This design was run with modified .lib files in place of the original ASAP7 PDK's. Gate delays, capacitances and power were changed (see the excerpt below), so these are not the results of the original ASAP7. The PDK's .lef, .gds and wire RC files are unchanged.

<file path="config.mk">
export PLATFORM = asap7
export DESIGN_NAME = data_hazard_scoreboard
export DESIGN_NICKNAME = d
export VERILOG_FILES = /design/src/rtl/data_hazard_scoreboard.sv
export SDC_FILE = /design/constraint.sdc
export NUM_CORES = 1
export LEC_CHECK = 0
export ABC_AREA = 0
export BC_NLDM_LIB_FILES = /design/modified/asap7sc7p5t_AO_RVT_FF_nldm_211120.lib /design/modified/asap7sc7p5t_INVBUF_RVT_FF_nldm_220122.lib /design/modified/asap7sc7p5t_OA_RVT_FF_nldm_211120.lib /design/modified/asap7sc7p5t_SIMPLE_RVT_FF_nldm_211120.lib /design/modified/asap7sc7p5t_SEQ_RVT_FF_nldm_220123.lib
export BUFFER_PORTS_ARGS = -buffer_cell BUFx2_ASAP7_75t_R
export CAP_MARGIN = 10
export CORE_ASPECT_RATIO = 0.6
export CORE_MARGIN = 2
export CORE_UTILIZATION = 32
export CORNER = BC
export CTS_BUF_LIST = BUFx16f_ASAP7_75t_R
export DETAILED_ROUTE_END_ITERATION = 10
export PLACE_DENSITY = 0.47
export SKIP_CTS_REPAIR_TIMING = 1
export SYNTH_ARGS = -nofsm -noshare
export SYNTH_HDL_FRONTEND = slang
export SYNTH_SLANG_ARGS = --single-unit
</file>
<file path="constraint.sdc">
# times in ps, capacitances in fF
create_clock -name clk -period 340 [get_ports clk]
set_input_delay 51 -clock clk [delete_from_list [all_inputs] [get_ports clk]]
set_output_delay 51 -clock clk [all_outputs]
set_load 10 [all_outputs]
</file>
<file path="src/rtl/data_hazard_scoreboard.sv">
// data_hazard_scoreboard
// Tracks in-flight GPR and special-register writes with per-resource
// countdowns. Raises a combinational decode hold on read-after-write or
// write-after-write conflicts, and counts the cycles spent stalled.
module data_hazard_scoreboard #(
  parameter int ALU_LAT = 2,  // issue-to-visible cycles, ALU path (1..7)
  parameter int MEM_LAT = 4   // issue-to-visible cycles, load path (ALU_LAT..15)
) (
  input  logic        clk,
  input  logic        reset,
  input  logic        valid,
  input  logic [4:0]  gpr_a,
  input  logic [4:0]  gpr_b,
  input  logic [4:0]  gpr_c,
  input  logic        read_gpr_a,
  input  logic        read_gpr_b,
  input  logic        read_gpr_c,
  input  logic        write_gpr_dest_alu,
  input  logic [4:0]  gpr_dest_alu,
  input  logic        write_gpr_dest_mem,
  input  logic [4:0]  gpr_dest_mem,
  input  logic        read_ctr,
  input  logic        read_lnk,
  input  logic        read_cr,
  input  logic        read_xer,
  input  logic        write_ctr,
  input  logic        write_lnk,
  input  logic        write_cr,
  input  logic        write_xer,
  output logic        hold,
  output logic        issue,
  output logic [31:0] gpr_busy,
  output logic [15:0] stall_cycles
);

  localparam logic [3:0]  ALU_LAT_C = 4'(ALU_LAT);
  localparam logic [3:0]  MEM_LAT_C = 4'(MEM_LAT);
  localparam logic [15:0] STALL_MAX = 16'hFFFF;

  // Special-register slots in the special counter array.
  localparam int SPC_CTR = 0;
  localparam int SPC_LNK = 1;
  localparam int SPC_CR  = 2;
  localparam int SPC_XER = 3;

  // Next value of one countdown: a load wins over the decrement, and a
  // load-path write wins over an ALU-path write to the same resource
  // because MEM_LAT is never shorter than ALU_LAT.
  function automatic logic [3:0] next_count(input logic [3:0] cnt,
                                            input logic       load_alu,
                                            input logic       load_mem);
    logic [3:0] nxt;
    if (load_mem) begin
      nxt = MEM_LAT_C;
    end else if (load_alu) begin
      nxt = ALU_LAT_C;
    end else if (cnt != 4'd0) begin
      nxt = cnt - 4'd1;
    end else begin
      nxt = cnt;
    end
    return nxt;
  endfunction

  logic [3:0]  gpr_cnt_r [32];
  logic [3:0]  spc_cnt_r [4];
  logic [3:0]  gpr_cnt_nxt_s [32];
  logic [3:0]  spc_cnt_nxt_s [4];
  logic [15:0] stall_r;

  logic        raw_gpr_s;
  logic        raw_spc_s;
  logic        waw_gpr_s;
  logic        waw_spc_s;
  logic        hold_s;
  logic        issue_s;
  logic [3:0]  spc_read_s;
  logic [3:0]  spc_write_s;

  assign spc_read_s  = {read_xer, read_cr, read_lnk, read_ctr};
  assign spc_write_s = {write_xer, write_cr, write_lnk, write_ctr};

  // Hazard detection: RAW on any nonzero source counter, WAW when an older
  // write would retire after the new one.
  always_comb begin
    raw_gpr_s = 1'b0;
    raw_spc_s = 1'b0;
    waw_gpr_s = 1'b0;
    waw_spc_s = 1'b0;
    if (read_gpr_a && (gpr_cnt_r[gpr_a] != 4'd0)) begin
      raw_gpr_s = 1'b1;
    end else begin
      raw_gpr_s = raw_gpr_s;
    end
    if (read_gpr_b && (gpr_cnt_r[gpr_b] != 4'd0)) begin
      raw_gpr_s = 1'b1;
    end else begin
      raw_gpr_s = raw_gpr_s;
    end
    if (read_gpr_c && (gpr_cnt_r[gpr_c] != 4'd0)) begin
      raw_gpr_s = 1'b1;
    end else begin
      raw_gpr_s = raw_gpr_s;
    end
    if (write_gpr_dest_alu && (gpr_cnt_r[gpr_dest_alu] > ALU_LAT_C)) begin
      waw_gpr_s = 1'b1;
    end else begin
      waw_gpr_s = waw_gpr_s;
    end
    if (write_gpr_dest_mem && (gpr_cnt_r[gpr_dest_mem] > MEM_LAT_C)) begin
      waw_gpr_s = 1'b1;
    end else begin
      waw_gpr_s = waw_gpr_s;
    end
    for (int s = 0; s < 4; s++) begin
      if (spc_read_s[s] && (spc_cnt_r[s] != 4'd0)) begin
        raw_spc_s = 1'b1;
      end else begin
        raw_spc_s = raw_spc_s;
      end
      if (spc_write_s[s] && (spc_cnt_r[s] > ALU_LAT_C)) begin
        waw_spc_s = 1'b1;
      end else begin
        waw_spc_s = waw_spc_s;
      end
    end
    hold_s  = valid & (raw_gpr_s | raw_spc_s | waw_gpr_s | waw_spc_s);
    issue_s = valid & ~hold_s;
  end

  // Next counter values; loads only happen on a real issue.
  always_comb begin
    for (int i = 0; i < 32; i++) begin
      gpr_cnt_nxt_s[i] = next_count(gpr_cnt_r[i],
                                    issue_s && write_gpr_dest_alu && (gpr_dest_alu == 5'(i)),
                                    issue_s && write_gpr_dest_mem && (gpr_dest_mem == 5'(i)));
    end
    for (int s = 0; s < 4; s++) begin
      spc_cnt_nxt_s[s] = next_count(spc_cnt_r[s], issue_s && spc_write_s[s], 1'b0);
    end
  end

  // Counter state; asynchronous reset clears every in-flight write.
  always_ff @(posedge clk or posedge reset) begin
    if (reset) begin
      for (int i = 0; i < 32; i++) begin
        gpr_cnt_r[i] <= 4'd0;
      end
      for (int s = 0; s < 4; s++) begin
        spc_cnt_r[s] <= 4'd0;
      end
    end else begin
      for (int i = 0; i < 32; i++) begin
        gpr_cnt_r[i] <= gpr_cnt_nxt_s[i];
      end
      for (int s = 0; s < 4; s++) begin
        spc_cnt_r[s] <= spc_cnt_nxt_s[s];
      end
    end
  end

  // Saturating count of cycles where a real instruction was held.
  always_ff @(posedge clk or posedge reset) begin
    if (reset) begin
      stall_r <= 16'd0;
    end else if (hold_s && (stall_r != STALL_MAX)) begin
      stall_r <= stall_r + 16'd1;
    end else begin
      stall_r <= stall_r;
    end
  end

  // Busy vector straight from the registered counters.
  always_comb begin
    gpr_busy = 32'd0;
    for (int i = 0; i < 32; i++) begin
      gpr_busy[i] = (gpr_cnt_r[i] != 4'd0);
    end
  end

  assign hold         = hold_s;
  assign issue        = issue_s;
  assign stall_cycles = stall_r;

  // Slot names kept for readability of the packed special vectors.
  logic [1:0] spc_slot_unused_s;
  assign spc_slot_unused_s = 2'(SPC_CTR + SPC_LNK + SPC_CR + SPC_XER);

endmodule

</file>
<file path="asap7_excerpts/config.mk">
# Excerpt of asap7/config.mk
# A value set with ?= is a default, which the design's own settings replace.
export DONT_USE_CELLS          = *x1p*_ASAP7* *xp*_ASAP7*
export DONT_USE_CELLS          += SDF* ICG*
export PLACE_DENSITY ?= 0.60
export MIN_ROUTING_LAYER       ?= M2
export MIN_CLK_ROUTING_LAYER   ?= M4
export MAX_ROUTING_LAYER       ?= M7
</file>
<file path="asap7_excerpts/tech.lef">
# Excerpt of asap7/lef/asap7_tech_1x_201209.lef
LAYER M1
  TYPE ROUTING ;
  DIRECTION VERTICAL ;
  PITCH 0.036 ;
  WIDTH 0.018 ;
END M1
LAYER M2
  TYPE ROUTING ;
  DIRECTION HORIZONTAL ;
  WIDTH 0.018 ;
  PITCH 0.045 0.036 ;
END M2
LAYER M3
  TYPE ROUTING ;
  DIRECTION VERTICAL ;
  PITCH 0.036 ;
  WIDTH 0.018 ;
END M3
LAYER M4
  TYPE ROUTING ;
  DIRECTION HORIZONTAL ;
  PITCH 0.048 ;
  WIDTH 0.024 ;
END M4
LAYER M5
  TYPE ROUTING ;
  DIRECTION VERTICAL ;
  PITCH 0.048 ;
  WIDTH 0.024 ;
END M5
LAYER M6
  TYPE ROUTING ;
  DIRECTION HORIZONTAL ;
  PITCH 0.064 ;
  WIDTH 0.032 ;
END M6
LAYER M7
  TYPE ROUTING ;
  DIRECTION VERTICAL ;
  PITCH 0.064 ;
  WIDTH 0.032 ;
  TYPE ROUTING ;
  DIRECTION VERTICAL ;
END M7
# Excerpt of asap7/lef/asap7sc7p5t_28_R_1x_220121a.lef
SITE asap7sc7p5t
  CLASS CORE ;
  SIZE 0.054 BY 0.270 ;
END asap7sc7p5t
</file>
<file path="asap7_excerpts/setRC.tcl">
# Excerpt of asap7/setRC.tcl
# kohm/um and fF/um, for estimates until the routed wires are extracted.
set_layer_rc -layer M2 -resistance 4.62311E-02 -capacitance 1.84542E-01
set_layer_rc -layer M3 -resistance 3.63251E-02 -capacitance 1.53955E-01
set_layer_rc -layer M4 -resistance 2.03083E-02 -capacitance 1.89434E-01
set_layer_rc -layer M5 -resistance 1.93005E-02 -capacitance 1.71593E-01
set_layer_rc -layer M6 -resistance 1.18619E-02 -capacitance 1.76146E-01
set_layer_rc -layer M7 -resistance 1.25311E-02 -capacitance 1.47030E-01
set_wire_rc -signal -resistance 3.23151E-02 -capacitance 1.73323E-01
set_wire_rc -clock -resistance 5.13971E-02 -capacitance 1.44549E-01
</file>
<file path="asap7_excerpts/modified/cells.lib">
/* modified .lib (not the original values) */
/* An excerpt, not the whole library; the values are the modified ones that the flow read. Cells:
   for some kinds of gate, the type with the most total area after synthesis of the first run. It
   also covers part of the worst setup path after layout of the first run. Delay tables are given
   for some arcs of that path, cut to the rows and columns near its slews and loads. Where several
   tables fit an arc's edges, the slowest sets its delay; tables that set no delay on this path are
   left out. The other tables are samples, cut to their first index points. Units and nominal
   conditions, the same in each file, are given once. Other cells, attributes and tables are
   omitted. */
/* /design/modified/asap7sc7p5t_AO_RVT_FF_nldm_211120.lib (modified) */
library (asap7sc7p5t_AO_RVT_FF_nldm_211120) {
  delay_model : table_lookup;
  capacitive_load_unit (1,ff);
  leakage_power_unit : "1pW";
  time_unit : "1ps";
  voltage_unit : "1V";
  nom_voltage : 0.77;
  lu_table_template (delay_template_7x7_x1) {
    variable_1 : input_net_transition;
    variable_2 : total_output_net_capacitance;
  }
  cell (AO21x1_ASAP7_75t_R) {
    area : 0.08748;
    leakage_power () {
      value : 109.08;
    }
    pin (Y) {
      direction : output;
      function : "(A1 * A2) + (B)";
    }
    pin (A1) {
      direction : input;
      capacitance : 0.706809;
    }
    pin (A2) {
      direction : input;
      capacitance : 0.722957;
    }
    pin (B) {
      direction : input;
      capacitance : 0.723288;
    }
  }
  cell (AO221x1_ASAP7_75t_R) {
    area : 0.1458;
    pin (Y) {
      direction : output;
      function : "(A1 * A2) + (B1 * B2) + (C)";
      timing () {
        related_pin : "B2";
        timing_sense : positive_unate;
        timing_type : combinational;
        when : "(A1 * !A2 * B1 * !C)";
        cell_fall (delay_template_7x7_x1) {
          index_1 ("5, 10");
          index_2 ("0.72, 1.44");
          values ( \
            "15.87, 17.9523", \
            "16.8501, 18.9349" \
          );
        }
      }
    }
    pin (A1) {
      direction : input;
      capacitance : 0.597814;
    }
    pin (A2) {
      direction : input;
      capacitance : 0.558842;
    }
    pin (B1) {
      direction : input;
      capacitance : 0.650296;
    }
    pin (B2) {
      direction : input;
      capacitance : 0.612848;
    }
    pin (C) {
      direction : input;
      capacitance : 0.60923;
    }
  }
}
/* /design/modified/asap7sc7p5t_INVBUF_RVT_FF_nldm_220122.lib (modified) */
library (asap7sc7p5t_INVBUF_RVT_FF_nldm_211120) {
  lu_table_template (delay_template_7x7_x1) {
    variable_1 : input_net_transition;
    variable_2 : total_output_net_capacitance;
  }
  cell (BUFx2_ASAP7_75t_R) {
    area : 0.0729;
    leakage_power () {
      value : 173.957;
    }
    pin (Y) {
      direction : output;
      function : "A";
    }
    pin (A) {
      direction : input;
      capacitance : 0.588583;
    }
  }
  cell (BUFx6f_ASAP7_75t_R) {
    area : 0.1458;
    pin (Y) {
      direction : output;
      function : "A";
      timing () {
        related_pin : "A";
        timing_sense : positive_unate;
        timing_type : combinational;
        cell_rise (delay_template_7x7_x1) {
          index_1 ("20, 40, 80");
          index_2 ("23.04, 46.08");
          values ( \
            "14.7032, 20.7621", \
            "16.7869, 22.8749", \
            "19.5229, 25.5374" \
          );
        }
      }
    }
    pin (A) {
      direction : input;
      capacitance : 1.35982;
    }
  }
  cell (INVx1_ASAP7_75t_R) {
    area : 0.04374;
    leakage_power () {
      value : 38.8133;
    }
    pin (Y) {
      direction : output;
      function : "!A";
      timing () {
        related_pin : "A";
        timing_sense : negative_unate;
        timing_type : combinational;
        cell_rise (delay_template_7x7_x1) {
          index_1 ("10, 20, 40");
          index_2 ("1.44, 2.88, 5.76, 11.52");
          values ( \
            "7.01793, 10.0706, 16.1502, 28.2156", \
            "9.24368, 12.8594, 18.9423, 30.9694", \
            "12.309, 17.1526, 24.4869, 36.7046" \
          );
        }
      }
    }
    pin (A) {
      direction : input;
      capacitance : 0.881994;
    }
  }
}
/* /design/modified/asap7sc7p5t_OA_RVT_FF_nldm_211120.lib (modified) */
library (asap7sc7p5t_OA_RVT_FF_nldm_211120) {
  lu_table_template (delay_template_7x7_x1) {
    variable_1 : input_net_transition;
    variable_2 : total_output_net_capacitance;
  }
  power_lut_template (power_template_7x7_x1) {
    variable_1 : input_transition_time;
    variable_2 : total_output_net_capacitance;
  }
  cell (OA211x2_ASAP7_75t_R) {
    area : 0.11664;
    leakage_power () {
      value : 127.449;
    }
    pin (Y) {
      direction : output;
      function : "(A1 * B * C) + (A2 * B * C)";
      timing () {
        related_pin : "B";
        timing_sense : positive_unate;
        timing_type : combinational;
        when : "(A1 * A2 * C)";
        cell_fall (delay_template_7x7_x1) {
          index_1 ("5, 10, 20");
          index_2 ("1.44, 2.88");
          values ( \
            "14.5754, 16.2164", \
            "15.4781, 17.1172", \
            "17.2609, 18.9023" \
          );
        }
      }
      internal_power () {
        related_pin : "C";
        when : "(!A1 * A2 * B)";
        rise_power (power_template_7x7_x1) {
          index_1 ("5, 10");
          index_2 ("1.44, 2.88");
          values ( \
            "0.328945, 0.337544", \
            "0.325894, 0.334202" \
          );
        }
      }
    }
    pin (A1) {
      direction : input;
      capacitance : 0.497873;
    }
    pin (A2) {
      direction : input;
      capacitance : 0.524785;
    }
    pin (B) {
      direction : input;
      capacitance : 0.402056;
    }
    pin (C) {
      direction : input;
      capacitance : 0.41148;
    }
  }
}
/* /design/modified/asap7sc7p5t_SIMPLE_RVT_FF_nldm_211120.lib (modified) */
library (asap7sc7p5t_SIMPLE_RVT_FF_nldm_250407) {
  lu_table_template (delay_template_7x7) {
    variable_1 : input_net_transition;
    variable_2 : total_output_net_capacitance;
  }
  power_lut_template (power_template_7x7) {
    variable_1 : input_transition_time;
    variable_2 : total_output_net_capacitance;
  }
  cell (AND2x2_ASAP7_75t_R) {
    area : 0.08748;
    pin (Y) {
      direction : output;
      function : "(A * B)";
      timing () {
        related_pin : "B";
        timing_sense : positive_unate;
        timing_type : combinational;
        cell_fall (delay_template_7x7) {
          index_1 ("5, 10");
          index_2 ("1.44, 2.88");
          values ( \
            "11.2828, 13.0998", \
            "12.6129, 14.4301" \
          );
        }
      }
    }
    pin (A) {
      direction : input;
      capacitance : 0.486353;
    }
    pin (B) {
      direction : input;
      capacitance : 0.496229;
    }
  }
  cell (AND4x1_ASAP7_75t_R) {
    area : 0.10206;
    cell_leakage_power : 72.4103;
    leakage_power () {
      value : 72.4103;
    }
    pin (Y) {
      direction : output;
      function : "(A * B * C * D)";
    }
    pin (A) {
      direction : input;
      capacitance : 0.565527;
    }
    pin (B) {
      direction : input;
      capacitance : 0.527919;
    }
    pin (C) {
      direction : input;
      capacitance : 0.526415;
    }
    pin (D) {
      direction : input;
      capacitance : 0.541848;
    }
  }
  cell (NAND2x1_ASAP7_75t_R) {
    area : 0.08748;
    cell_leakage_power : 130.711;
    leakage_power () {
      value : 130.711;
    }
    pin (Y) {
      direction : output;
      function : "(!A) + (!B)";
      timing () {
        related_pin : "B";
        timing_sense : negative_unate;
        timing_type : combinational;
        cell_fall (delay_template_7x7) {
          index_1 ("10, 20, 40, 80");
          index_2 ("0.72, 1.44, 2.88");
          values ( \
            "4.03949, 5.23045, 7.19316", \
            "4.89221, 6.47314, 8.98547", \
            "5.859, 7.98064, 11.3038", \
            "6.82006, 9.56098, 14.0182" \
          );
        }
      }
      internal_power () {
        related_pin : "B";
        rise_power (power_template_7x7) {
          index_1 ("5, 10");
          index_2 ("0.72, 1.44");
          values ( \
            "0.341869, 0.373774", \
            "0.311805, 0.339486" \
          );
        }
      }
    }
    pin (A) {
      direction : input;
      capacitance : 1.24083;
    }
    pin (B) {
      direction : input;
      capacitance : 1.24263;
    }
  }
  cell (NOR2x1_ASAP7_75t_R) {
    area : 0.08748;
    cell_leakage_power : 90.8283;
    leakage_power () {
      value : 90.8283;
    }
    pin (Y) {
      direction : output;
      function : "(!A * !B)";
      timing () {
        related_pin : "A";
        timing_sense : negative_unate;
        timing_type : combinational;
        cell_rise (delay_template_7x7) {
          index_1 ("5, 10");
          index_2 ("0.72, 1.44, 2.88");
          values ( \
            "3.63815, 4.65107, 6.63221", \
            "4.29164, 5.33689, 7.32794" \
          );
        }
      }
    }
    pin (A) {
      direction : input;
      capacitance : 0.926024;
    }
    pin (B) {
      direction : input;
      capacitance : 0.938561;
    }
  }
  cell (OR3x1_ASAP7_75t_R) {
    area : 0.08748;
    cell_leakage_power : 101.929;
    leakage_power () {
      value : 101.929;
    }
    pin (Y) {
      direction : output;
      function : "(A) + (B) + (C)";
    }
    pin (A) {
      direction : input;
      capacitance : 0.692917;
    }
    pin (B) {
      direction : input;
      capacitance : 0.649978;
    }
    pin (C) {
      direction : input;
      capacitance : 0.685044;
    }
  }
  cell (OR4x1_ASAP7_75t_R) {
    area : 0.10206;
    pin (Y) {
      direction : output;
      function : "(A) + (B) + (C) + (D)";
      timing () {
        related_pin : "B";
        timing_sense : positive_unate;
        timing_type : combinational;
        cell_fall (delay_template_7x7) {
          index_1 ("10, 20");
          index_2 ("1.44, 2.88, 5.76");
          values ( \
            "14.6075, 17.099, 21.2966", \
            "15.7381, 18.2308, 22.4326" \
          );
        }
      }
    }
    pin (A) {
      direction : input;
      capacitance : 0.696346;
    }
    pin (B) {
      direction : input;
      capacitance : 0.650464;
    }
    pin (C) {
      direction : input;
      capacitance : 0.649074;
    }
    pin (D) {
      direction : input;
      capacitance : 0.66827;
    }
  }
  cell (TIEHIx1_ASAP7_75t_R) {
    area : 0.04374;
    cell_leakage_power : 0.908088;
    leakage_power () {
      value : 0.908088;
    }
    pin (H) {
      direction : output;
      function : "1";
    }
  }
  cell (XNOR2x2_ASAP7_75t_R) {
    area : 0.16038;
    cell_leakage_power : 219.198;
    leakage_power () {
      value : 219.198;
    }
    pin (Y) {
      direction : output;
      function : "(A * B) + (!A * !B)";
      timing () {
        related_pin : "A";
        timing_sense : non_unate;
        timing_type : combinational;
        cell_rise (delay_template_7x7) {
          index_1 ("5, 10");
          index_2 ("1.44, 2.88");
          values ( \
            "11.4044, 12.6515", \
            "12.0399, 13.2899" \
          );
        }
      }
    }
    pin (A) {
      direction : input;
      capacitance : 0.963194;
    }
    pin (B) {
      direction : input;
      capacitance : 0.902763;
    }
  }
}
/* /design/modified/asap7sc7p5t_SEQ_RVT_FF_nldm_220123.lib (modified) */
library (asap7sc7p5t_SEQ_RVT_FF_nldm_220123) {
  lu_table_template (delay_template_7x7) {
    variable_1 : input_net_transition;
    variable_2 : total_output_net_capacitance;
  }
  power_lut_template (passive_power_template_7x1) {
    variable_1 : input_transition_time;
  }
  cell (DFFASRHQNx1_ASAP7_75t_R) {
    area : 0.37908;
    leakage_power () {
      value : 388.969;
    }
    pin (QN) {
      direction : output;
      function : "IQN";
      timing () {
        related_pin : "CLK";
        timing_sense : non_unate;
        timing_type : rising_edge;
        cell_rise (delay_template_7x7) {
          index_1 ("5, 10, 20");
          index_2 ("0.72, 1.44, 2.88");
          values ( \
            "25.4913, 27.9283, 31.9507", \
            "26.5367, 28.9807, 33.005", \
            "28.4051, 30.8493, 34.8734" \
          );
        }
      }
    }
    pin (CLK) {
      direction : input;
      capacitance : 0.467931;
      internal_power () {
        when : "(!D * !RESETN * !SETN * !QN)";
        rise_power (passive_power_template_7x1) {
          index_1 ("5, 10, 20");
          values ( \
            "0.398055, 0.392295, 0.386717" \
          );
        }
      }
    }
    pin (D) {
      direction : input;
      capacitance : 0.579789;
    }
    pin (RESETN) {
      direction : input;
      capacitance : 0.746705;
    }
    pin (SETN) {
      direction : input;
      capacitance : 1.08295;
    }
    ff (IQN,IQNN) {
      clear : "!SETN";
      clocked_on : "CLK";
      next_state : "!D";
      preset : "!RESETN";
    }
  }
}
</file>
The following results are with the modified .lib, not the original.
Word level (Yosys, flattened, before mapping)
Index checks and enable logic that the tools add are counted.
{"block": "word_totals", "in_bits": 41, "elab_cells": 452, "register_bits": 160}
{"block": "op_classes", "n_bitwise": 11, "n_eq_ne": 63, "n_lt_le_gt_ge": 11, "n_reduce_logical": 161, "add_sub_neg": 37, "mux": 132}
{"cell": "$mux 4", "n": 114}
{"cell": "$eq 5x5->1 const B", "n": 32}
{"cell": "$reduce_bool 4->1", "n": 39}
{"cell": "$sub 4x1->4 const B", "n": 36}
{"cell": "$bmux 4 s5", "n": 5}
{"cell": "$reduce_bool 3->1", "n": 32}
{"cell": "$logic_and 1x1->1", "n": 84}
{"cell": "$eq 5x4->1 const B", "n": 16}
{"cell": "$eq 5x3->1 const B", "n": 8}
{"cell": "$ge 6x6->1 const B", "n": 5}
{"cell": "$not 5->6", "n": 5}
{"cell": "$eq 5x2->1 const B", "n": 4}
{"cell": "$gt 4x2->1 const B", "n": 5}
{"cell": "$add 16x1->16 const B", "n": 1}
{"cell": "$ne 16x16->1 const B", "n": 1}
{"cell": "$mux 1", "n": 13}
{"cell": "$eq 5x1->1 const B", "n": 2}
{"cell": "$logic_not 5->1", "n": 2}
{"cell": "$reduce_bool 2->1", "n": 4}
{"cell": "$gt 4x3->1 const B", "n": 1}
{"cell": "$or 1x1->1", "n": 3}
{"cell": "$and 1x1->1", "n": 2}
{"cell": "$not 1->1", "n": 1}

Depth between registers and ports, before layout
Gate-level depths: netlist of the first run.
{"block": "depth", "depth_word": 19, "depth_mapped": 14, "depth_no_buf": 9}

Worst setup path after synthesis of the first run
No wires, ideal clock.
{"block": "synth_timing", "path_kind": "in2out", "startpoint": "input port gpr_dest_alu[0]", "endpoint": "output port issue", "stages": 10, "t_required_ps": 289.0, "t_arrival_ps": 205.5, "slack_ps": 83.5, "n_path_buf": 2, "cell_sequence": "BUFx6f > BUFx6f > AND3x1 > AOI211x1 > AO21x1 > AO221x1 > AO21x1 > AO33x2 > OR4x1 > INVx1"}
{"block": "synth_between", "elab_chain_cells": 13}
{"item": "start, declared", "line_no": "19", "text": "input logic [4:0] gpr_dest_alu,"}
{"item": "$not 5->6 (not written as such)", "line_no": "105", "text": "if (write_gpr_dest_alu && (gpr_cnt_r[gpr_dest_alu] > ALU_LAT_C)) begin"}
{"item": "$bmux 4 s5", "line_no": "105"}
{"item": "$mux 4 (not written as such) (2 in a row)", "line_no": "105"}
{"item": "$gt 4x2->1", "line_no": "105"}
{"item": "$logic_and 1x1->1", "line_no": "105"}
{"item": "$mux 1", "line_no": "105"}
{"item": "$mux 1", "line_no": "110", "text": "if (write_gpr_dest_mem && (gpr_cnt_r[gpr_dest_mem] > MEM_LAT_C)) begin"}
{"item": "$or 1x1->1 (2 in a row)", "line_no": "127", "text": "hold_s = valid & (raw_gpr_s | raw_spc_s | waw_gpr_s | waw_spc_s);"}
{"item": "$and 1x1->1", "line_no": "127"}
{"item": "$not 1->1", "line_no": "128", "text": "issue_s = valid & ~hold_s;"}
{"item": "$and 1x1->1", "line_no": "128"}
{"item": "end, declared", "line_no": "31", "text": "output logic issue,"}
No other way between the ends. The select of a mux whose other input is x is not followed.

Worst setup path in the final report of the first run
Ends and elaborated chain as after synthesis.

The excerpt's cells in the synthesized netlist of the first run
{"lib_cell": "DFFASRHQNx1", "n": 160, "area_um2": 60.653}
{"lib_cell": "NAND2x1", "n": 162, "area_um2": 14.172}
{"lib_cell": "OA211x2", "n": 93, "area_um2": 10.848}
{"lib_cell": "OR3x1", "n": 100, "area_um2": 8.748}
{"lib_cell": "BUFx2", "n": 109, "area_um2": 7.946}
{"lib_cell": "INVx1", "n": 174, "area_um2": 7.611}
{"lib_cell": "AO21x1", "n": 83, "area_um2": 7.261}
{"lib_cell": "AND4x1", "n": 69, "area_um2": 7.042}
{"lib_cell": "AND2x2", "n": 77, "area_um2": 6.736}
{"lib_cell": "OR4x1", "n": 37, "area_um2": 3.776}
{"lib_cell": "NOR2x1", "n": 35, "area_um2": 3.062}
{"lib_cell": "XNOR2x2", "n": 14, "area_um2": 2.245}
{"lib_cell": "AO221x1", "n": 6, "area_um2": 0.875}
{"lib_cell": "BUFx6f", "n": 4, "area_um2": 0.583}
{"lib_cell": "TIEHIx1", "n": 1, "area_um2": 0.044}
{"lib_cell": "types not in the excerpt (24)", "n": 395, "area_um2": 44.600}
{"lib_cell": "all cells", "n": 1519, "area_um2": 186.201}

Worst setup path after layout of the first run, arc by arc
Extracted parasitics: loads include the wires, and delays are computed at the effective capacitance, not at the whole load.
{"block": "layout_launch", "path_kind": "in2out", "input_arrival_ps": 51.0}
{"lib_cell": "BUFx2", "pins": "A to Y", "edge_in_out": "rise to rise", "wire_delay_in_ps": 0.1, "input_slew_ps": 0.4, "load_fF": 25.83, "arc_delay_ps": 15.4, "out_arrival_ps": 66.5}
{"lib_cell": "BUFx6f", "pins": "A to Y", "edge_in_out": "rise to rise", "wire_delay_in_ps": 17.2, "input_slew_ps": 71.6, "load_fF": 29.56, "arc_delay_ps": 18.7, "out_arrival_ps": 102.3}
{"lib_cell": "NAND2x1", "pins": "B to Y", "edge_in_out": "rise to fall", "wire_delay_in_ps": 5.4, "input_slew_ps": 26.7, "load_fF": 0.78, "arc_delay_ps": 5.4, "out_arrival_ps": 113.0}
{"lib_cell": "OA211x2", "pins": "B to Y", "edge_in_out": "fall to fall", "wire_delay_in_ps": 0.1, "input_slew_ps": 6.9, "load_fF": 0.74, "arc_delay_ps": 14.1, "out_arrival_ps": 127.2}
{"lib_cell": "OA33x2", "pins": "B2 to Y", "edge_in_out": "fall to fall", "wire_delay_in_ps": 0.1, "input_slew_ps": 5.4, "load_fF": 1.29, "arc_delay_ps": 14.5, "out_arrival_ps": 141.7}
{"lib_cell": "AND2x2", "pins": "B to Y", "edge_in_out": "fall to fall", "wire_delay_in_ps": 0.2, "input_slew_ps": 6.7, "load_fF": 0.75, "arc_delay_ps": 10.8, "out_arrival_ps": 152.8}
{"lib_cell": "AO221x1", "pins": "B2 to Y", "edge_in_out": "fall to fall", "wire_delay_in_ps": 0.0, "input_slew_ps": 4.5, "load_fF": 1.39, "arc_delay_ps": 17.6, "out_arrival_ps": 170.4}
{"lib_cell": "AO33x2", "pins": "A3 to Y", "edge_in_out": "fall to fall", "wire_delay_in_ps": 0.2, "input_slew_ps": 9.9, "load_fF": 2.01, "arc_delay_ps": 26.6, "out_arrival_ps": 197.2}
{"lib_cell": "OR4x1", "pins": "B to Y", "edge_in_out": "fall to fall", "wire_delay_in_ps": 0.3, "input_slew_ps": 10.4, "load_fF": 5.04, "arc_delay_ps": 19.6, "out_arrival_ps": 217.2}
{"lib_cell": "INVx1", "pins": "A to Y", "edge_in_out": "fall to rise", "wire_delay_in_ps": 1.5, "input_slew_ps": 18.5, "load_fF": 4.70, "arc_delay_ps": 15.9, "out_arrival_ps": 234.6}
{"lib_cell": "BUFx2", "pins": "A to Y", "edge_in_out": "rise to rise", "wire_delay_in_ps": 1.0, "input_slew_ps": 26.1, "load_fF": 10.23, "arc_delay_ps": 17.0, "out_arrival_ps": 252.6}
{"block": "layout_capture", "t_arrival_ps": 254.0, "t_required_ps": 289.0, "slack_ps": 35.0}

The following results are with the modified .lib, not the original.
==> impl_results.md, run 1 <==
* Status: finished clean
* Hold-critical path depth at 2
* Final Hold Slack at 29.43 ps
* CTS buffer count at 17
* Crit-path cells: BUFx2, BUFx6f, NAND2x1, OA211x2, OA33x2, AND2x2, AO221x1, AO33x2, OR4x1, INVx1, BUFx2
* CP bufs+invs at 4
* Reg2reg end: gpr_cnt_r[85]
* Crit-path max cell delay at 27 ps
* CP arrival at between 200 and 300 ps
* Final setup fails at 0
* Util after Layout at 35.90%
* Sequential Power Share at 24.5%
* Setup WS pre-CTS at roughly 46 ps
* Chip Width at 35.14 um
* Clock Skew at between 6 and 7 ps
* Rel. slew slack at 32.39%
* Post-DP HPWL at 4.873 mm
* Via/cell ratio at 8.724
* Via count at 16360
* Crit path top cell by count: BUFx2
* Commonest non-fill, non-tap cell in the layout: INVx1
* Die area at approximately 800 um2
* Initial drt markers at 509
* Slowest-stage cell, CP: AO33x2
* Sw Pwr at 1.079 mW
* Pin count of the biggest net entering global routing at between 70 and 80
* Clk Latency, worst-skew pair at 35 ps
* Area growth syn-to-layout at 9.897%
* DIE HEIGHT at 22.69 um
* WL/cell at ~3.5 um
* Yosys warnings at 1
* Starting Density at around a third
* Top delay family on crit path: compound AO/OA/AOI/OAI gates
* Fin cells at 1875
* DR pass1 iterations at 4
* Hold Fails Final Rpt at 0
* Worst-margin pin slew at 216.4 ps
* Minimum clock period at 305.0 ps
* # fillers at between 2000 and 3000
* Cell variety after synth at 39
* Final WS setup at 34.98 ps
* CTS root buffer: BUFx16f
* Maximum vdd ir drop at 0.007238 V
* Dpl cells at 1843
* H-tree levels at 4
* Number of global-route vias before repair at 13340
* Flops & latches, synth at 160
* Layout cell share with drive strength beyond 1 at 27.70%
* Antenna Diode Count at 0
* Gp weighted congestion at roughly 0.61
* FF-to-FF path depth at 10
* Synth Cell Area at roughly 190 um2
* RSZ-0062 raised after global routing: no
* Power density over cell area at 14920 nW/um2
* GRT overflow at 0
* NumNets Final at 1732
* Sequential element share of the synthesized area at about a third
* I/O pins at 91
* R2R Path Start: gpr_cnt_r[108]
* CTS Sinks at 160
* First-pass GRT wire length at 9.032 mm
* Crit Path Category: input port to primary output
* CP Launch Type: input port
* Post-route ant nets at 0
* R2R setup slack at between 70 and 80 ps
* Clock power share at between 30% and 40%
* Core box area at 570.1 um2
* CP Capture Type: primary output
* Most frequent cells in the layout: INVx1 (176), NAND2x1 (162), DFFASRHQNx1 (160), TIEHIx1 (160), OR3x1 (100)
* Sw Ratio at 35.34%
* Syn Area/Cell at 0.1226 um2
* F_max at 3279 MHz
* Setup TNS at 0 ps
* Max_cap viols at 0
* Worst hold path class: input port to flip-flop
* DRC Markers at 0
* Hold Crit Endpoint: spc_cnt_r[5]
* Clock tree buffer depth at 2
* Int Pwr at 1.974 mW
* Routed WL at ~6.5 mm
* Startpoint of the worst hold path: write_cr
* Logic gate share of total power at 37.3%
* Clk slew on worst S/H paths at roughly 5.8 ps
* CTS tree: done
* Global Route Usage Sum at under 10%
* Count of pins over their slew limit at 0
* Worst Path Required at just under 300 ps
* Fin crit share at 89.71%
* Rows at 68
* LEAKAGE at 173.4 nW
* IO buf count at 90
* Post-Synthesis Cells at 1519
* CP Max Fanout at 31
## registers in the layout, indices dropped and copies added (netlist names)
name / cells
gpr_cnt_r: 128
spc_cnt_r: 16
stall_cycles: 16
## per-stage QoR
stage	area [um2]	power, mW
after global placement	197.8	1.890
after detailed placement	197.8	1.889
after global routing	204.6	3.129
after floorplan	193.2	1.683
final	204.6	3.053
after CTS	204.6	3.073
## logic make-up after synthesis
group,count (synthesis),synth area share [%]
xor gates and xnor gates,14,1.206
AOI/OAI and AO/OA,391,24.11
and+or+nand+nor,648,32.59
DFF,160,32.57
other,1,0.02349
buffers and inverters,305,9.498
## power by group through the flow
stage	Sequential, mW	Combinational [mW]	Clock, mW
final	0.748	1.14	1.16
after global placement	0.753	1.14	0
after detailed placement	0.752	1.14	0
after floorplan	0.719	0.964	0
after global routing	0.752	1.17	1.20
after CTS	0.746	1.14	1.19
## synthesized netlist by cell type (all sizes together)
library cell	count	area share, %
INV	176	4.2
NAND2	162	7.6
DFFASRHQN	160	33
BUF	129	5.3
OR3	100	4.7
OA211	93	5.8
AO21	83	3.9
AND2	78	3.7
OA21	77	4.2
AND4	69	3.8
AND3	68	3.2
OAI21	46	2.9
OR4	38	2.1
AND5	36	2.3
NOR2	35	1.6
OR2	35	1.6
AOI21	30	1.9
AOI211	26	2.4
OR5	15	0.94
XNOR2	14	1.2
OA33	12	0.94
NAND3	11	0.95
AO221	6	0.47
AO22	5	0.35
AO32	3	0.19
AOI221	3	0.33
OA22	3	0.23
AO31	1	0.13
AO33	1	0.078
NOR3	1	0.086
OA221	1	0.13
OA31	1	0.12
TIEHI	1	0.023
## worst max path at each step
stage | start | end | slack (ps) | depth (start not counted)
2_1_floorplan | reset | gpr_cnt_r[0] | 59 | 1
3_3_place_gp | gpr_dest_alu[0] | issue | 47 | 10
3_5_place_dp | gpr_dest_alu[0] | issue | 46 | 10
4_1_cts | gpr_cnt_r[120] | issue | 33 | 9
5_1_grt | gpr_dest_alu[0] | issue | 34 | 11
6_report | gpr_dest_alu[0] | issue | 35 | 11
## routing by layer
layer / track usage [%] / routed length (um)
M7: 0 / 0
M6: 0.2906 / 27
M5: 1.555 / 138
M4: 4.808 / 901
M3: 15.13 / 2551
M2: 25.24 / 2873
## area by class of cell
cell class                 instances  area [um2]  area share (%)
inverter                         176       7.757           3.791
clock inverter                    14       1.021          0.4988
tap                              171       4.986           2.437
clock buffer                      18       5.774           2.822
sequential                       160       60.65           29.64
tie                              160       6.998           3.420
multi-input combinational       1053       107.8           52.69
timing repair buffer             123       9.623           4.703
Note: power is estimated with default switching activity, not from simulation.
==> run 2: changes to the inputs <==
Clock period 340 ps to 308 ps, I/O delays scaled along.
The following results are with the modified .lib, not the original.
==> run 2 against run 1 <==
Effect of this change:
- clock-buffer cell count unchanged
- worst hold slack got worse by 3.3 ps
- total power increased by 11%
- die area unchanged
- clock skew increased by 0.40 ps
- first-iteration DRC count increased by 2.8%
- final area increased by 0.59%
- sequential power increased by 11%
- largest cell class unchanged
==> impl_results.md, run 2 (synthesis gave the netlist of run 1 again) <==
* I/O pins at 91 (unchanged)
* R2R Path Start: gpr_cnt_r[108]
* Reg2reg end: gpr_cnt_r[77]
* Worst Path Required at 262 ps (-27 ps)
* DR pass1 iterations at 4 (unchanged)
* Max_cap viols at 0 (unchanged)
* H-tree levels at 4 (unchanged)
* Setup TNS at 0 ps (unchanged)
* M2 Wirelength at 2.870 mm (-0.10%)
* CTS Sinks at 160 (unchanged)
* Post-route ant nets at 0 (unchanged)
* Hold Crit Endpoint: spc_cnt_r[5]
* M3 WL at 2.549 mm (about the same)
* WL/cell at 3.467 um (+0.11%)
* Worst-margin pin slew at 151.0 ps (-65.33 ps)
* Clk slew on worst S/H paths at 9 ps (+3 ps)
* Hold Fails Final Rpt at 0 (unchanged)
* Starting Density at 32.66% (unchanged)
* First-pass GRT wire length at 9.073 mm (+0.45%)
* CP Capture Type: primary output
* Status: finished clean
* DRC Markers at 0 (unchanged)
* Clk Latency, worst-skew pair at 34 ps (about the same)
* Layout cell share with drive strength beyond 1 at 28.34% (+0.64 points)
* Hold-critical path depth at 2 (unchanged)
* Startpoint of the worst hold path: write_cr
* Minimum clock period at 289.7 ps
* CP arrival at 244 ps (-11 ps)
* CTS root buffer: BUFx16f
* Antenna Diode Count at 0 (unchanged)
* Maximum vdd ir drop at 0.007943 V (+9.7%)
* Fin crit share at 94.06%
* Final WS setup at 18.30 ps (-16.68 ps)
* Chip Width at 35.14 um (unchanged)
* Commonest non-fill, non-tap cell in the layout: INVx1
* Count of pins over their slew limit at 0 (unchanged)
* CTS tree: done
* Clock Skew at 6.435 ps (+0.4005 ps)
* Clock tree buffer depth at 2 (unchanged)
* Routed WL at 6.538 mm (+0.69%)
* F_max at 3452 MHz
* Worst hold path class: input port to flip-flop
* Post-DP HPWL at 4.930 mm (+1.2%)
* M4 wire length at 985 um (+9.3%)
* NumNets Final at 1744 (+0.69%)
* Largest register FFs at 128 (unchanged)
* Global Route Usage Sum at 9.555% (+0.061 points)
* Rel. slew slack at 52.80% (+20 points)
* Setup WS pre-CTS at 29.46 ps (-16.34 ps)
* RSZ-0062 raised after global routing: no
* Gp weighted congestion at 0.6118 (+0.94%)
* Number of global-route vias before repair at 13390 (+0.37%)
* CTS buffer count at 17 (unchanged)
* Final setup fails at 0 (unchanged)
* CP Launch Type: flip-flop
* # fillers at 2901 (-1.2%)
* Area growth syn-to-layout at 10.55%
* Core box area at 570.1 um2 (unchanged)
* Biggest register: gpr_cnt_r
* DIE HEIGHT at 22.69 um (unchanged)
* Via count at 16420 (+0.35%)
* Initial drt markers at 523 (+2.8%)
* Rows at 68 (unchanged)
* Die area at 797.2 um2 (unchanged)
* Via/cell ratio at 8.704 (-0.23%)
* Power density over cell area at 16430 nW/um2 (+10%)
* Most frequent cells in the layout: INVx1 (173), NAND2x1 (162), DFFASRHQNx1 (160), TIEHIx1 (160), OR3x1 (100)
* IO buf count at 90 (unchanged)
* FF-to-FF path depth at 11 (+1)
* R2R setup slack at 47 ps (-29 ps)
* LEAKAGE at 175.9 nW (+1.4%)
* GRT overflow at 0 (unchanged)
* CP Max Fanout at 6 (-81%)
* Pin count of the biggest net entering global routing at 63 (-17%)
* Crit Path Category: flip-flop to primary output
==> run 2: cell count changes in the layout (fill, tap and decap cells not counted) <==
| cell | change |
|---|---|
| BUFx6f | +3 |
| BUFx3 | +9 |
| INVx2 | +2 |
| INVx1 | -3 |
==> run 2: stage by stage <==
| stage | power (mW) | instances | cell area, um2 | hold slack (ps) | utilization (%) |
|---|---|---|---|---|---|
| 2_1_floorplan | 1.858 | 1678 | 193.2 | 28.81 | - |
| 3_3_place_gp | 2.097 | 1855 | 199.1 | 30.89 | 34.92 |
| 3_5_place_dp | 2.097 | 1855 | 199.1 | 30.73 | 34.92 |
| 4_1_cts | 3.396 | 1886 | 205.8 | 20.81 | 36.11 |
| 5_1_grt | 3.464 | 1886 | 205.8 | 24.49 | 36.11 |
| 6_report | 3.383 | 1886 | 205.8 | 26.15 | 36.11 |
==> run 2: routing by layer <==
layer,vias to the layer above,GRT usage [%],part of all wire [%]
M1,5601,-,-
M2,9358,25.37,44
M3,1315,15.08,39
M4,135,5.478,15
M5,6,1.334,1.9
M6,0,0,0.15
M7,-,0,0
==> run 2: worst max-delay path by stage <==
stage                    start           end  slack, ps  depth (start not counted)
2_1_floorplan            reset  gpr_cnt_r[0]         32                          1
3_3_place_gp   gpr_dest_alu[0]         issue         31                         11
3_5_place_dp   gpr_dest_alu[0]         issue         29                         11
4_1_cts         gpr_cnt_r[108]         issue         16                          9
5_1_grt         gpr_cnt_r[108]         issue         14                          9
6_report        gpr_cnt_r[108]         issue         18                          9
==> run 2: area by class of cell <==
class                      instances  area, um2  share of cell area [%]
multi-input combinational       1053      107.8                   52.38
sequential                       160      60.65                   29.47
timing repair buffer             135      10.85                   5.270
inverter                         176      7.757                   3.768
tie                              160      6.998                   3.400
clock buffer                      18      5.774                   2.805
tap                              171      4.986                   2.422
clock inverter                    13      1.006                  0.4887
==> run 2: power breakdown <==
part / total (mW) / leakage (nW) / internal (mW) / switching (mW)
sequential: 0.827 / 33.4 / 0.715 / 0.112
combinational: 1.27 / 130 / 0.567 / 0.702
clock: 1.29 / 12.6 / 0.905 / 0.383
total: 3.38 / 176 / 2.19 / 1.20
==> run 2: worst max-delay path, stage by stage, from the launching register on <==
cell	delay (ps)
DFFASRHQNx1	38
AND4x1	36
AOI211x1	19
AO21x1	15
OA211x2	12
OR3x1	11
AO33x2	23
OR4x1	17
INVx1	15
BUFx2	18
==> run 3: changes to the inputs <==
Settings changed: TNS_END_PERCENT from default to 50.
Clock period 308 ps to 320 ps, I/O delays scaled along.
The following results are with the modified .lib, not the original.
==> run 3 against run 2 <==
Effect of this change:
- critical path depth stayed put
- global-route usage decreased by 0.13 points
- cell count fell by 0.58%
- critical path type unchanged
- highest routed layer unchanged
==> impl_results.md, run 3 (synthesis gave the netlist of run 1 again) <==
* Status: finished clean
* RSZ-0062 raised after global routing: no
* Post-DP HPWL at 4.820 mm (-2.2%)
* H-tree levels at 4 (unchanged)
* Biggest register: gpr_cnt_r
* Worst-margin pin slew at 133.5 ps (-17.54 ps)
* Core box area at 570.1 um2 (unchanged)
* Number of global-route vias before repair at 13260 (-0.98%)
* DRC Markers at 0 (unchanged)
* Via/cell ratio at 8.705 (about the same)
* First-pass GRT wire length at 8.965 mm (-1.2%)
* Commonest non-fill, non-tap cell in the layout: INVx1
* # fillers at 2903 (+0.069%)
* Util after Layout at 36.01% (-0.10 points)
* CP Max Fanout at 6 (unchanged)
* F_max at 3356 MHz
* Worst hold path class: input port to flip-flop
* Hold Fails Final Rpt at 0 (unchanged)
* Sw Pwr at 1.134 mW (-5.2%)
* Hold Crit Endpoint: spc_cnt_r[5]
* Max_cap viols at 0 (unchanged)
* Reg2reg end: gpr_cnt_r[32]
* Power density over cell area at 15980 nW/um2 (-2.8%)
* Initial drt markers at 539 (+3.1%)
* I/O pins at 91 (unchanged)
* DIE HEIGHT at 22.69 um (unchanged)
* Rel. slew slack at 58.28% (+5.5 points)
* Antenna Diode Count at 0 (unchanged)
* Clock power share at 38.7% (+0.7 points)
* WL/cell at 3.430 um (-1.1%)
* CP Capture Type: primary output
* Die area at 797.2 um2 (unchanged)
* Post-route ant nets at 0 (unchanged)
* LEAKAGE at 175.2 nW (-0.40%)
* Clk slew on worst S/H paths at 10 ps (about the same)
* Chip Width at 35.14 um (unchanged)
* Count of pins over their slew limit at 0 (unchanged)
* Area of the multi-input gates at 107.8 um2 (unchanged)
* M2 Wirelength at 2.901 mm (+1.1%)
* Int Pwr at 2.146 mW (-1.9%)
* Starting Density at 32.66% (unchanged)
* Storage cell area at 60.65 um2 (unchanged)
* Pin count of the biggest net entering global routing at 76 (+21%)
* Clock Skew at 11.42 ps (+4.980 ps)
* Logic gate share of total power at 37.0% (-0.5 points)
* Setup TNS at 0 ps (unchanged)
* CTS root buffer: BUFx16f
* Clock tree buffer depth at 2 (unchanged)
* CTS tree: done
* M4 wire length at 857 um (-13%)
* Rows at 68 (unchanged)
* GRT overflow at 0 (unchanged)
* R2R setup slack at 60 ps (+13 ps)
* IO buf count at 90 (unchanged)
* DR pass1 iterations at 6 (+2)
* Setup WS pre-CTS at 38.37 ps (+8.909 ps)
* Via count at 16320 (-0.57%)
* NumNets Final at 1733 (-0.63%)
* Crit-path cells: AND4x1, AOI211x1, AO21x1, OA211x2, OR3x1, AO33x2, OR4x1, INVx1, BUFx2
* CTS Sinks at 160 (unchanged)
* Hold-critical path depth at 2 (unchanged)
* Total Power at 3.280 mW (-3.0%)
* Sequential Power Share at 24.2% (-0.2 points)
* Minimum clock period at 298.0 ps
* Largest register FFs at 128 (unchanged)
* Sw Ratio at 34.57% (-0.79 points)
* CP Launch Type: flip-flop
* Global Route Usage Sum at 9.423% (-0.13 points)
* Clk Latency, worst-skew pair at 40 ps (+6 ps)
* Startpoint of the worst hold path: write_cr
* Area growth syn-to-layout at 10.24%
* Most frequent cells in the layout: INVx1 (177), NAND2x1 (162), DFFASRHQNx1 (160), TIEHIx1 (160), OR3x1 (100)
* Gp weighted congestion at 0.6212 (+1.5%)
* Maximum vdd ir drop at 0.006247 V (-21%)
* Worst Path Required at 272 ps (+10 ps)
* Routed WL at 6.431 mm (-1.6%)
* CP arrival at 250 ps (+6 ps)
* Final WS setup at 22.01 ps (+3.713 ps)
* Final setup fails at 0 (unchanged)
* Slowest-stage cell, CP: DFFASRHQNx1
* CTS buffer count at 17 (unchanged)
* Layout cell share with drive strength beyond 1 at 27.64% (-0.70 points)
* M3 WL at 2.533 mm (-0.63%)
* R2R Path Start: gpr_cnt_r[108]
* Crit-path max cell delay at 38 ps (about the same)
* FF-to-FF path depth at 10 (-1)
* Crit Path Category: flip-flop to primary output
* Fin crit share at 93.12%
run 3: worst max-delay path by stage:
stage                    start            to  slack, ps  depth (start not counted)
3_5_place_dp   gpr_dest_alu[0]         issue         38                         11
5_1_grt         gpr_cnt_r[108]         issue         11                          9
3_3_place_gp   gpr_dest_alu[0]         issue         40                         11
6_report        gpr_cnt_r[108]         issue         22                          9
4_1_cts          gpr_cnt_r[88]         issue         15                          9
2_1_floorplan            reset  gpr_cnt_r[0]         42                          1
run 3: routing by layer:
metal  vias up  part of all wire [%]  global-route usage [%]
M3        1293                    39                   14.97
M4         116                    13                   4.190
M6           0                 0.093                       0
M5           5                   2.1                   1.675
M7           -                     0                       0
M2        9329                    45                   25.69
M1        5579                     -                       -
run 3: power groups by stage:
| stage | clock (mW) | combinational [mW] | sequential (mW) |
|---|---|---|---|
| global route | 1.31 | 1.25 | 0.800 |
| detailed placement | 0 | 1.21 | 0.799 |
| floorplan | 0 | 1.02 | 0.764 |
| finish | 1.27 | 1.21 | 0.795 |
| global placement | 0 | 1.21 | 0.800 |
| CTS | 1.29 | 1.21 | 0.793 |
run 3: layout make-up:
cell class / instances / share of cell area, %
clock buffer: 19 / 2.969
clock inverter: 12 / 0.3835
inverter: 176 / 3.779
multi-input combinational: 1053 / 52.52
sequential: 160 / 29.55
tap: 171 / 2.429
tie: 160 / 3.409
timing repair buffer: 124 / 4.958
run 3: worst max-delay path, delay by kind of cell, from the launching register on:
kind / cells / cell delay (ps)
AOI/OAI and AO/OA: 4 / 68
buffers and inverters: 2 / 33
DFF: 1 / 38
and+or+nand+nor: 3 / 66
run 3: per-stage QoR:
step / std cells / area (um2) / hold WS [ps]
final: 1875 / 205.3 / 26.21
after global routing: 1875 / 205.3 / 22.14
after CTS: 1874 / 205.0 / 19.64
after detailed placement: 1843 / 198.1 / 30.98
after global placement: 1843 / 198.1 / 30.78
after floorplan: 1678 / 193.2 / 28.81
